File: config.mk
export PLATFORM = asap7
export DESIGN_NAME = audio_dma_resp
export DESIGN_NICKNAME = d
export VERILOG_FILES = /design/src/rtl/audio_dma_resp.sv
export SDC_FILE = /design/constraint.sdc
export NUM_CORES = 1
export LEC_CHECK = 0
export ABC_AREA = 1
export BUFFER_PORTS_ARGS = -buffer_cell BUFx2_ASAP7_75t_R
export CAP_MARGIN = 5
export CORE_ASPECT_RATIO = 1.4
export CORE_MARGIN = 1
export CORE_UTILIZATION = 48
export CORNER = BC
export DETAILED_ROUTE_END_ITERATION = 6
export PLACE_DENSITY = 0.89
export SKIP_LAST_GASP = 1
export SLEW_MARGIN = 20
export SYNTH_ARGS = -nofsm -noshare
export SYNTH_HDL_FRONTEND = slang
export SYNTH_SLANG_ARGS = --single-unit
File: constraint.sdc
# times in ps, capacitances in fF
create_clock -name clk -period 175 [get_ports clk]
set_input_delay 35 -clock clk [delete_from_list [all_inputs] [get_ports clk]]
set_output_delay 35 -clock clk [all_outputs]
set_load 1 [all_outputs]
File: src/rtl/audio_dma_resp.sv
// Audio mixer fetch responder: turns a held audio request into one VRAM or
// TILEMEM read, returns the word with a one-cycle ack, and flags starvation.
module audio_dma_resp #(
  parameter int TILE_WORDS    = 5120,
  parameter int URGENT_CYCLES = 8
) (
  input  logic        clk,
  input  logic        reset_i,
  input  logic        audio_req_i,
  input  logic        audio_tile_i,
  input  logic [15:0] audio_addr_i,
  output logic        audio_ack_o,
  output logic [15:0] audio_word_o,
  output logic        vram_sel_o,
  output logic [15:0] vram_addr_o,
  input  logic        vram_grant_i,
  input  logic [15:0] vram_data_i,
  output logic        tile_sel_o,
  output logic [12:0] tile_addr_o,
  input  logic        tile_grant_i,
  input  logic [15:0] tile_data_i,
  output logic        urgent_o
);

  typedef enum logic [2:0] {
    IDLE = 3'd0,
    WAIT = 3'd1,
    READ = 3'd2,
    ACK  = 3'd3,
    HOLD = 3'd4
  } state_t;

  localparam logic [16:0] TILE_LIMIT = 17'(TILE_WORDS);
  localparam logic [3:0]  URGENT_LIM = 4'(URGENT_CYCLES);

  state_t      state_r, state_s;
  logic        tile_r, tile_s;
  logic        oor_r, oor_s;
  logic [3:0]  cnt_r, cnt_s;
  logic        ack_r, ack_s;
  logic [15:0] word_r, word_s;
  logic        vsel_r, vsel_s;
  logic [15:0] vaddr_r, vaddr_s;
  logic        tsel_r, tsel_s;
  logic [12:0] taddr_r, taddr_s;
  logic        urgent_r, urgent_s;
  logic        gnt_s;
  logic [15:0] rdata_s;
  logic        oor_req_s;

  assign gnt_s     = tile_r ? tile_grant_i : vram_grant_i;
  assign rdata_s   = tile_r ? tile_data_i : vram_data_i;
  assign oor_req_s = ({1'b0, audio_addr_i} >= TILE_LIMIT);

  // Next-state and next-output logic; every output is a register loaded from here.
  always_comb begin
    state_s  = state_r;
    tile_s   = tile_r;
    oor_s    = oor_r;
    cnt_s    = cnt_r;
    ack_s    = 1'b0;
    word_s   = word_r;
    vsel_s   = vsel_r;
    vaddr_s  = vaddr_r;
    tsel_s   = tsel_r;
    taddr_s  = taddr_r;
    urgent_s = 1'b0;
    case (state_r)
      IDLE: begin
        if (audio_req_i) begin
          tile_s = audio_tile_i;
          cnt_s  = 4'd0;
          // Out-of-range tile reads borrow the READ slot with no memory
          // select so the zero word is acked at a fixed latency.
          if (audio_tile_i && oor_req_s) begin
            oor_s   = 1'b1;
            word_s  = 16'h0000;
            state_s = READ;
          end else begin
            oor_s   = 1'b0;
            state_s = WAIT;
            if (audio_tile_i) begin
              tsel_s  = 1'b1;
              taddr_s = audio_addr_i[12:0];
            end else begin
              vsel_s  = 1'b1;
              vaddr_s = audio_addr_i;
            end
          end
        end else begin
          state_s = IDLE;
        end
      end
      WAIT: begin
        if (!audio_req_i) begin
          vsel_s  = 1'b0;
          tsel_s  = 1'b0;
          state_s = IDLE;
        end else if (gnt_s) begin
          vsel_s  = 1'b0;
          tsel_s  = 1'b0;
          state_s = READ;
        end else begin
          if (cnt_r != 4'hF) begin
            cnt_s = cnt_r + 4'd1;
          end else begin
            cnt_s = cnt_r;
          end
          urgent_s = (cnt_s >= URGENT_LIM);
        end
      end
      READ: begin
        if (oor_r) begin
          word_s = 16'h0000;
        end else begin
          word_s = rdata_s;
        end
        ack_s   = 1'b1;
        state_s = ACK;
      end
      ACK: begin
        state_s = HOLD;
      end
      HOLD: begin
        state_s = IDLE;
      end
      default: begin
        vsel_s  = 1'b0;
        tsel_s  = 1'b0;
        state_s = IDLE;
      end
    endcase
  end

  // State and output registers with synchronous reset.
  always_ff @(posedge clk) begin
    if (reset_i) begin
      state_r  <= IDLE;
      tile_r   <= 1'b0;
      oor_r    <= 1'b0;
      cnt_r    <= 4'd0;
      ack_r    <= 1'b0;
      word_r   <= 16'h0000;
      vsel_r   <= 1'b0;
      vaddr_r  <= 16'h0000;
      tsel_r   <= 1'b0;
      taddr_r  <= 13'h0000;
      urgent_r <= 1'b0;
    end else begin
      state_r  <= state_s;
      tile_r   <= tile_s;
      oor_r    <= oor_s;
      cnt_r    <= cnt_s;
      ack_r    <= ack_s;
      word_r   <= word_s;
      vsel_r   <= vsel_s;
      vaddr_r  <= vaddr_s;
      tsel_r   <= tsel_s;
      taddr_r  <= taddr_s;
      urgent_r <= urgent_s;
    end
  end

  assign audio_ack_o  = ack_r;
  assign audio_word_o = word_r;
  assign vram_sel_o   = vsel_r;
  assign vram_addr_o  = vaddr_r;
  assign tile_sel_o   = tsel_r;
  assign tile_addr_o  = taddr_r;
  assign urgent_o     = urgent_r;

endmodule

==> Word-level counts from Yosys, hierarchy flattened <==
Index checks and enable logic that the tools add are counted.
{ "totals": {"reg_bits": 58, "latchBits": 0, "ramBits": 0, "rom_bits": 0, "input_bits": 54, "output_inout_bits": 49, "elab_cells": 76, "mem_count": 0} }
{ "classes": {"addsub": 1, "multipliers": 0, "n_div": 0, "order_cmp": 2, "eq_ne": 13, "n_shift": 0, "muxes": 31, "bitwise": 5, "reduce_logical": 13} }
{ "ops": {"columns": ["cell", "count"], "rows": [
  ["16-bit 2-to-1 mux", 4],
  ["16-bit one-hot mux with 2 select lines", 1],
  ["4-bit 2-to-1 mux", 7],
  ["16-bit by 13-bit greater-or-equal comparator with 1-bit output (second input constant)", 1],
  ["2-bit inequality test (second input constant)", 7],
  ["3-bit one-hot mux with 4 select lines", 1],
  ["4-bit AND reduction", 3],
  ["1-bit 2-to-1 mux", 11],
  ["5-bit AND reduction", 2],
  ["3-bit 2-to-1 mux", 3],
  ["4-bit one-hot mux with 2 select lines", 1],
  ["3-bit by 2-bit == test with 1-bit output (second input constant)", 2],
  ["1-bit one-hot mux with 3 select lines", 2],
  ["1-bit NOT", 5],
  ["4-bit by 1-bit adder with 4-bit output (second input constant)", 1],
  ["4-bit greater-or-equal comparator (second input constant)", 1],
  ["4-bit inequality test (second input constant)", 1],
  ["2-bit nonzero test", 2],
  ["4-bit OR reduction", 1],
  ["3-bit by 1-bit == test with 1-bit output (second input constant)", 1],
  ["3-bit == test (second input constant)", 1],
  ["3-bit logical NOT", 1],
  ["3-bit inequality test (second input constant)", 1],
  ["3-bit AND reduction", 1],
  ["other kinds (4)", 4]
]} }

==> Logic depth before layout (Yosys ltp) <==
Gate-level depths: netlist (run 1).
{ "logic_depth": {"depth_word": 8, "depth_mapped": 8, "mapped_depth_nobuf": 7} }

==> Least setup slack after synthesis (run 1) <==
Ideal clock, no wire load.
{ "synth_path": {"path_kind": "reg-to-reg", "start": "register state_r[0]", "end": "register word_r[0] (netlist: audio_word_o[0])", "setup_ps": 13.9, "arrival_ps": 175.2, "required_ps": 161.1, "setup_slack_ps": -14.1, "path_stages_with_launch": 9, "n_path_buf": 2, "synth_period_minus_slack_ps": 189.1, "cell_sequence": "DFFHQNx1 -> NAND2x2 -> INVx2 -> AND2x4 -> BUFx6f -> AOI21x1 -> BUFx6f -> NAND2x1 -> AOI21x1"} }
{ "synth_via": {"elab_chain_len": 3, "elab_cells_between_ends": 7, "classes_between": "eq/ne (3); mux (1); reduce/logical (3)"} }
{ "synth_rtl": {"columns": ["element", "line", "source"], "rows": [
  ["start, declared", "36", "state_t state_r, state_s;"],
  ["start signal, assigned", "150", "state_r <= state_s;"],
  ["3-bit by 2-bit == test with 1-bit output / 3-bit logical NOT (equally long branches)", "68", "case (state_r)"],
  ["2-bit nonzero test (no line) / 2-bit inequality test (equally long branches)", null, null],
  ["3-bit AND reduction (no line)", null, null],
  ["end signal, assigned", "155", "word_r <= word_s;"],
  ["end, declared", "41", "logic [15:0] word_r, word_s;"]
]} }
Several ways; a longest one is shown, not always the timed one.
A chain may end at the register's enable or synchronous reset.

==> Final worst setup path (run 1) <==
{ "layout_path": {"start": "register state_r[1]", "end": "register word_r[7] (netlist: audio_word_o[7])"} }
The elaborated chain is that of the path after synthesis.

==> flow_summary.json, run 1 <==
{
  "status": "finished, final reports clean",
  "start_util_pct": 49.7,
  "routedWlPerCell_um": 1.57,
  "nets": 521,
  "firstDrtPassIters": 2,
  "final-max-slew-violation-count": 0,
  "powerDensity_nw_per_um2": 24900,
  "p_sw_uw": 420,
  "cts.path.max_buffers": 2,
  "swShare_pct": 29.4,
  "ys_ff_latch": 58,
  "syn_inst": 353,
  "final_antenna_net_count": 0,
  "cts_tree": "built",
  "pre_cts_ws_ps": 9.86,
  "synth_compound_gate_area_share_pct": 25.8,
  "synthSimpleGateAreaFrac_pct": 25.8,
  "drtIter0Drc": 48,
  "avgViaCountPerCell": 5.81,
  "syn_to_final_growth_pct": 28.4,
  "tightest_slew_ps": 68.7,
  "finalClockSkew_ps": 2.53,
  "fillCellCount": 453,
  "critPathLaunchType": "flip-flop",
  "drive_gt1_share_pct": 32.2,
  "routed-wl-m4_um": 118,
  "die_w_um": 10.1,
  "vias": 3220,
  "syn_area_um2": 44.6,
  "cp.required_ps": 208,
  "fin_crit_sh_pct": 97.4,
  "routed_wl_um": 869,
  "rsz0062_at_grt": "yes",
  "p_clk_share_pct": 37.1,
  "synth_cell_types": 22,
  "synthAdderAreaFrac_pct": 0,
  "overflow": 0,
  "seqPwrFrac_pct": 40.0,
  "synth-xor-area-share_pct": 0.360,
  "hold_path_class": "in -> reg",
  "track_usage_pct": 8.21,
  "cap_violations": 0,
  "endpoint_kind": "flip-flop",
  "diodes": 0,
  "root_buffer": "BUFx4",
  "design_area_um2": 57.2,
  "dieArea_um2": 136,
  "post-route-min-period_ps": 170,
  "power_frac_comb_pct": 23.0,
  "placementRows": 41,
  "drc_errors": 0,
  "regArea_um2": 16.9,
  "syn_nets": 407,
  "core_area_um2": 89.7,
  "cts_sinks": 58,
  "cts_resized": 0,
  "arrival_ps": 203,
  "internal-power_mw": 1.01,
  "numCtsBuffers": 9,
  "wl_m2_um": 275,
  "finalSetupViolCount": 0,
  "yosysSeqAreaShare_pct": 38.0,
  "hpwlAfterDp_um": 713,
  "multi_input_area_um2": 23.1,
  "htree_levels": 3,
  "p_leak_nw": 34.2,
  "ios": 103,
  "finalWeightedCongestion": 0.551,
  "worst_ir_drop_vdd_uv": 7590,
  "route.m3.wl_um": 436,
  "grt_max_degree": 36,
  "placed_cell_area_um2": 54.7,
  "finalHoldViolations": 0,
  "critPathKind": "reg -> reg",
  "max-slew-margin-rel_pct": 78.5,
  "ctsHoldBuffers": 0,
  "post-cts-setup-buffers": 0,
  "avgSynthCellArea_um2": 0.126,
  "clk_pin_slew_ps": 17,
  "die_h_um": 13.4,
  "synth_comb_area_leader": "simple AND/OR/NAND/NOR gates",
  "path_max_fanout": 11,
  "insertion_delay_ps": 45,
  "final.setup.worst_slack_ps": 4.60,
  "maxClockFrequency_mhz": 5870,
  "numPortBuffers": 102,
  "ys_warn_count": 1,
  "power_mw": 1.43,
  "grt_first_pass_wirelength_um": 1430,
  "grt_pass1_vias": 3201
}
sequential cells by signal, indices dropped and copies added, names as in the netlist:
signal,count
audio_word_o,16
vram_addr_o,16
tile_addr_o,13
cnt_r,4
state_r,3
audio_ack_o,1
oor_r,1
tile_r,1
tile_sel_o,1
urgent_o,1
vram_sel_o,1
synthesized netlist by cell type:
cell type | number | area (µm²)
AO21x1 | 16 | 1.40
OR4x1 | 1 | 0.102
INVx2 | 3 | 0.175
AND4x1 | 1 | 0.102
DFFHQNx1 | 58 | 16.9
AOI211x1 | 17 | 2.97
NAND2x1 | 61 | 5.34
AND3x1 | 2 | 0.175
AOI21x1 | 44 | 5.13
AND2x4 | 1 | 0.146
NAND2x2 | 3 | 0.437
AND2x2 | 3 | 0.262
NAND3x1 | 14 | 2.25
OR2x2 | 2 | 0.175
NOR3x1 | 2 | 0.321
BUFx6f | 2 | 0.292
BUFx3 | 3 | 0.262
INVx1 | 63 | 2.76
XNOR2x2 | 1 | 0.160
BUFx2 | 14 | 1.02
OAI21x1 | 17 | 1.98
NOR2x1 | 25 | 2.19
worst max-delay path, stage by stage, from the launching register on:
cell and delay [ps]:
DFFHQNx1 50, INVx1 14, NAND2x1 14, NOR2x1 19
AOI21x1 17, BUFx6f 21, NAND2x1 10, AOI21x1 10
layer usage:
layer | global-route usage [%] | vias to the layer above | share of wire, %
M2 | 15.3 | 1661 | 32
M7 | 0 | - | 0
M5 | 3.08 | 0 | 4.5
M3 | 16.6 | 180 | 50
M4 | 5.15 | 41 | 14
M6 | 0 | 0 | 0
M1 | - | 1338 | -
power by group through the flow:
stage	Sequential, mW	Clock, mW	Combinational (mW)
floorplan	0.584	0	0.232
global placement	0.588	0	0.322
detailed placement	0.588	0	0.326
CTS	0.570	0.534	0.327
global route	0.571	0.549	0.345
finish	0.570	0.529	0.327
logic make-up (layout without fill, tap and decap cells):
logic type	Yosys count	in the layout
simple gates	115	115
compound gates	94	94
xor+xnor	1	1
flops	58	58
buf+inv	85	204
layout make-up:
cell class	instances	area share [%]
flip-flops and latches	58	29.6
inverters	66	5.12
well taps	82	4.18
multi-input cells	210	40.5
clock inverters	3	0.484
clock buffers	13	3.59
repair buffers	122	16.6
worst paths after layout:
| check | startpoint | to | slack (ps) | cells past startpoint |
|---|---|---|---|---|
| setup / recovery | state_r[1]$_SDFFE_PP0P_ | audio_word_o[7]$_SDFFE_PP0P_ | 5 | 7 |
| hold / removal | audio_addr_i[4] | vram_addr_o[4]$_SDFFE_PP0P_ | 6 | 3 |
| setup reg to reg | state_r[1]$_SDFFE_PP0P_ | audio_word_o[7]$_SDFFE_PP0P_ | 5 | 7 |
| hold reg to reg | vram_addr_o[9]$_SDFFE_PP0P_ | vram_addr_o[9]$_SDFFE_PP0P_ | 40 | 1 |
stage by stage:
step	hold WS (ps)	std cells	util [%]	TNS [ps]
6_report	5.88	554	63.8	0
5_1_grt	3.98	554	63.8	-1.73
4_1_cts	5.23	552	63.6	0
3_5_place_dp	40.4	536	61.0	0
3_3_place_gp	40.2	536	61.0	0
2_1_floorplan	39.0	353	-	-109
cell usage in the layout, fill, tap and decap left out, drive strengths merged, types with 2 or more instances in the layout:
| master | n |
|---|---|
| AND2 | 4 |
| AND3 | 2 |
| AO21 | 16 |
| AOI21 | 44 |
| AOI211 | 17 |
| BUF | 135 |
| DFFHQN | 58 |
| INV | 69 |
| NAND2 | 64 |
| NAND3 | 14 |
| NOR2 | 25 |
| NOR3 | 2 |
| OAI21 | 17 |
| OR2 | 2 |
Power figures use the tool's default switching activity.
==> run 2: changes to the inputs <==
--- a/config.mk
+++ b/config.mk
@@ -14,4 +14,6 @@
 export CORNER = BC
 export DETAILED_ROUTE_END_ITERATION = 6
+export GPL_ROUTABILITY_DRIVEN = 0
+export HOLD_SLACK_MARGIN = 5.0
 export PLACE_DENSITY = 0.89
 export SKIP_LAST_GASP = 1
==> constraint.sdc (replaced) <==
# times in ps, capacitances in fF
create_clock -name clk -period 175 [get_ports clk]
set_input_delay 8.75 -clock clk [delete_from_list [all_inputs] [get_ports clk]]
set_output_delay 8.75 -clock clk [all_outputs]
set_load 1 [all_outputs]
==> flow_summary.json, run 2 (synthesized netlist as in run 1, its figures left out) <==
{
  "powerDensity_nw_per_um2": 21500,
  "numCtsBuffers": 9,
  "cp_top_family": "flip-flops",
  "drtIter0Drc": 29,
  "place_inst": 534,
  "placed_cell_area_um2": 54.5,
  "holdWs_ps": 5.26,
  "die_h_um": 13.4,
  "drc_errors": 0,
  "arrival_ps": 202,
  "rr_startpoint": "state_r[1]$_SDFFE_PP0P_",
  "status": "finished, final reports clean",
  "hold_path_class": "in -> reg",
  "finalClockSkew_ps": 2.48,
  "firstDrtPassIters": 4,
  "crit_slowest_cell": "DFFHQNx1",
  "layout.cells.most_common": "BUFx2",
  "worst_ir_drop_vdd_uv": 6830,
  "wl_m2_um": 341,
  "fin_util_pct": 71.9,
  "core_area_um2": 89.7,
  "grt_max_degree": 32,
  "finalSetupViolCount": 0,
  "routedWlPerCell_um": 1.73,
  "diodes": 0,
  "syn_to_final_growth_pct": 44.6,
  "start_util_pct": 49.7,
  "hpwlAfterDp_um": 717,
  "tightest_slew_ps": 67.2,
  "design_area_um2": 64.4,
  "final_antenna_net_count": 0,
  "r2r_cells": 7,
  "routed-wl-m4_um": 137,
  "cap_violations": 0,
  "critPathKind": "reg -> reg",
  "ios": 103,
  "vias": 3870,
  "finalHoldViolations": 0,
  "avgViaCountPerCell": 5.86,
  "track_usage_pct": 10.6,
  "clk_pin_slew_ps": 16,
  "power_mw": 1.38,
  "regToRegSetupSlack_ps": 6,
  "fin_crit_sh_pct": 96.3,
  "path_depth": 7,
  "crit_buf_inv": 2,
  "nets": 627,
  "dieArea_um2": 136,
  "root_buffer": "BUFx4",
  "worstSetupEndpoint": "audio_word_o[4]$_SDFFE_PP0P_",
  "max_stage_delay_ps": 50,
  "rsz0062_at_grt": "no",
  "maxClockFrequency_mhz": 5930,
  "grt_first_pass_wirelength_um": 1800,
  "critPathLaunchType": "flip-flop",
  "placementRows": 41,
  "routed_wl_um": 1140,
  "cts_tree": "built",
  "htree_levels": 3,
  "layout_common_cells": "BUFx2, INVx1, NAND2x1",
  "min_path_cells": 5,
  "endpoint_kind": "flip-flop",
  "insertion_delay_ps": 45,
  "die_w_um": 10.1,
  "post-route-min-period_ps": 169,
  "path_max_fanout": 17,
  "cp.required_ps": 208,
  "crit_chain": "INVx1 > NAND2x1 > NOR2x1 > AOI21x1 > BUFx6f > NAND2x1 > AOI21x1",
  "cts_sinks": 58,
  "startpoint": "state_r[1]$_SDFFE_PP0P_",
  "cts.path.max_buffers": 2,
  "rr_endpoint": "audio_word_o[4]$_SDFFE_PP0P_",
  "grt_pass1_vias": 3883,
  "overflow": 0,
  "final-max-slew-violation-count": 0,
  "p_leak_nw": 38.3,
  "drive_gt1_share_pct": 44.8,
  "layout.cells.non_filler": 660,
  "max-slew-margin-rel_pct": 79.0,
  "numPortBuffers": 102,
  "route.m3.wl_um": 597
}
## run 2: cell count changes in the layout (fill, tap and decap cells not counted)
cell | previous run | this run
BUFx2 | 102 | 209
BUFx4f | 0 | 2
BUFx6f | 5 | 3
INVx3 | 1 | 3
INVx5 | 2 | 0
BUFx10 | 0 | 1
BUFx12 | 3 | 2
BUFx24 | 1 | 0
BUFx3 | 15 | 14
BUFx4 | 9 | 10
INVx1 | 63 | 62
INVx2 | 3 | 4
## run 2: how the worst min path moves through the flow
stage,startpoint,end,slack (ps)
6_report,audio_req_i,state_r[1]$_SDFFE_PP0P_,5
4_1_cts,audio_addr_i[0],vram_addr_o[0]$_SDFFE_PP0P_,5
2_1_floorplan,audio_addr_i[0],vram_addr_o[0]$_SDFFE_PP0P_,13
3_3_place_gp,audio_addr_i[15],vram_addr_o[15]$_SDFFE_PP0P_,28
3_5_place_dp,audio_addr_i[15],vram_addr_o[15]$_SDFFE_PP0P_,28
5_1_grt,audio_addr_i[1],vram_addr_o[1]$_SDFFE_PP0P_,5
## run 2: area by class of cell
cell class              count  area (µm²)
well taps                  82        2.39
repair buffers            228        17.2
inverters                  66        2.95
multi-input cells         210        23.1
fillers                   392        25.2
clock buffers              13        1.62
clock inverters             3       0.219
flip-flops and latches     58        16.9
## run 2: worst min-delay path, cell delays in order
cell and delay, ps:
BUFx2 11, INVx1 7, NOR3x1 18, INVx1 10, AOI21x1 8
## run 2: power by group
part	total, mW	internal [mW]	switching (mW)
clock	0.426	0.235	0.192
sequential	0.571	0.550	0.0208
combinational	0.386	0.170	0.216
## run 2: what timing repair did
action                                  in CTS  in global routing
resized for setup                            1                  1
hold endpoints to repair                    55                  0
hold buffers                               107                  0
endpoints found under the setup margin       1                 27
setup buffers                                0                  2
cloned                                       0                  1
## run 2: routing by layer
| layer | track usage, % | vias up |
|---|---|---|
| M1 | - | 1550 |
| M2 | 18.7 | 1966 |
| M3 | 23.1 | 290 |
| M4 | 5.15 | 62 |
| M5 | 4.64 | 2 |
| M6 | 0 | 0 |
| M7 | 0 | - |
## run 2: through the flow
| step | setup TNS [ps] | setup WS [ps] |
|---|---|---|
| floorplan | -109 | -12.0 |
| global placement | 0 | 8.61 |
| detailed placement | 0 | 5.02 |
| CTS | 0 | 3.48 |
| global route | 0 | 1.42 |
| finish | 0 | 6.40 |
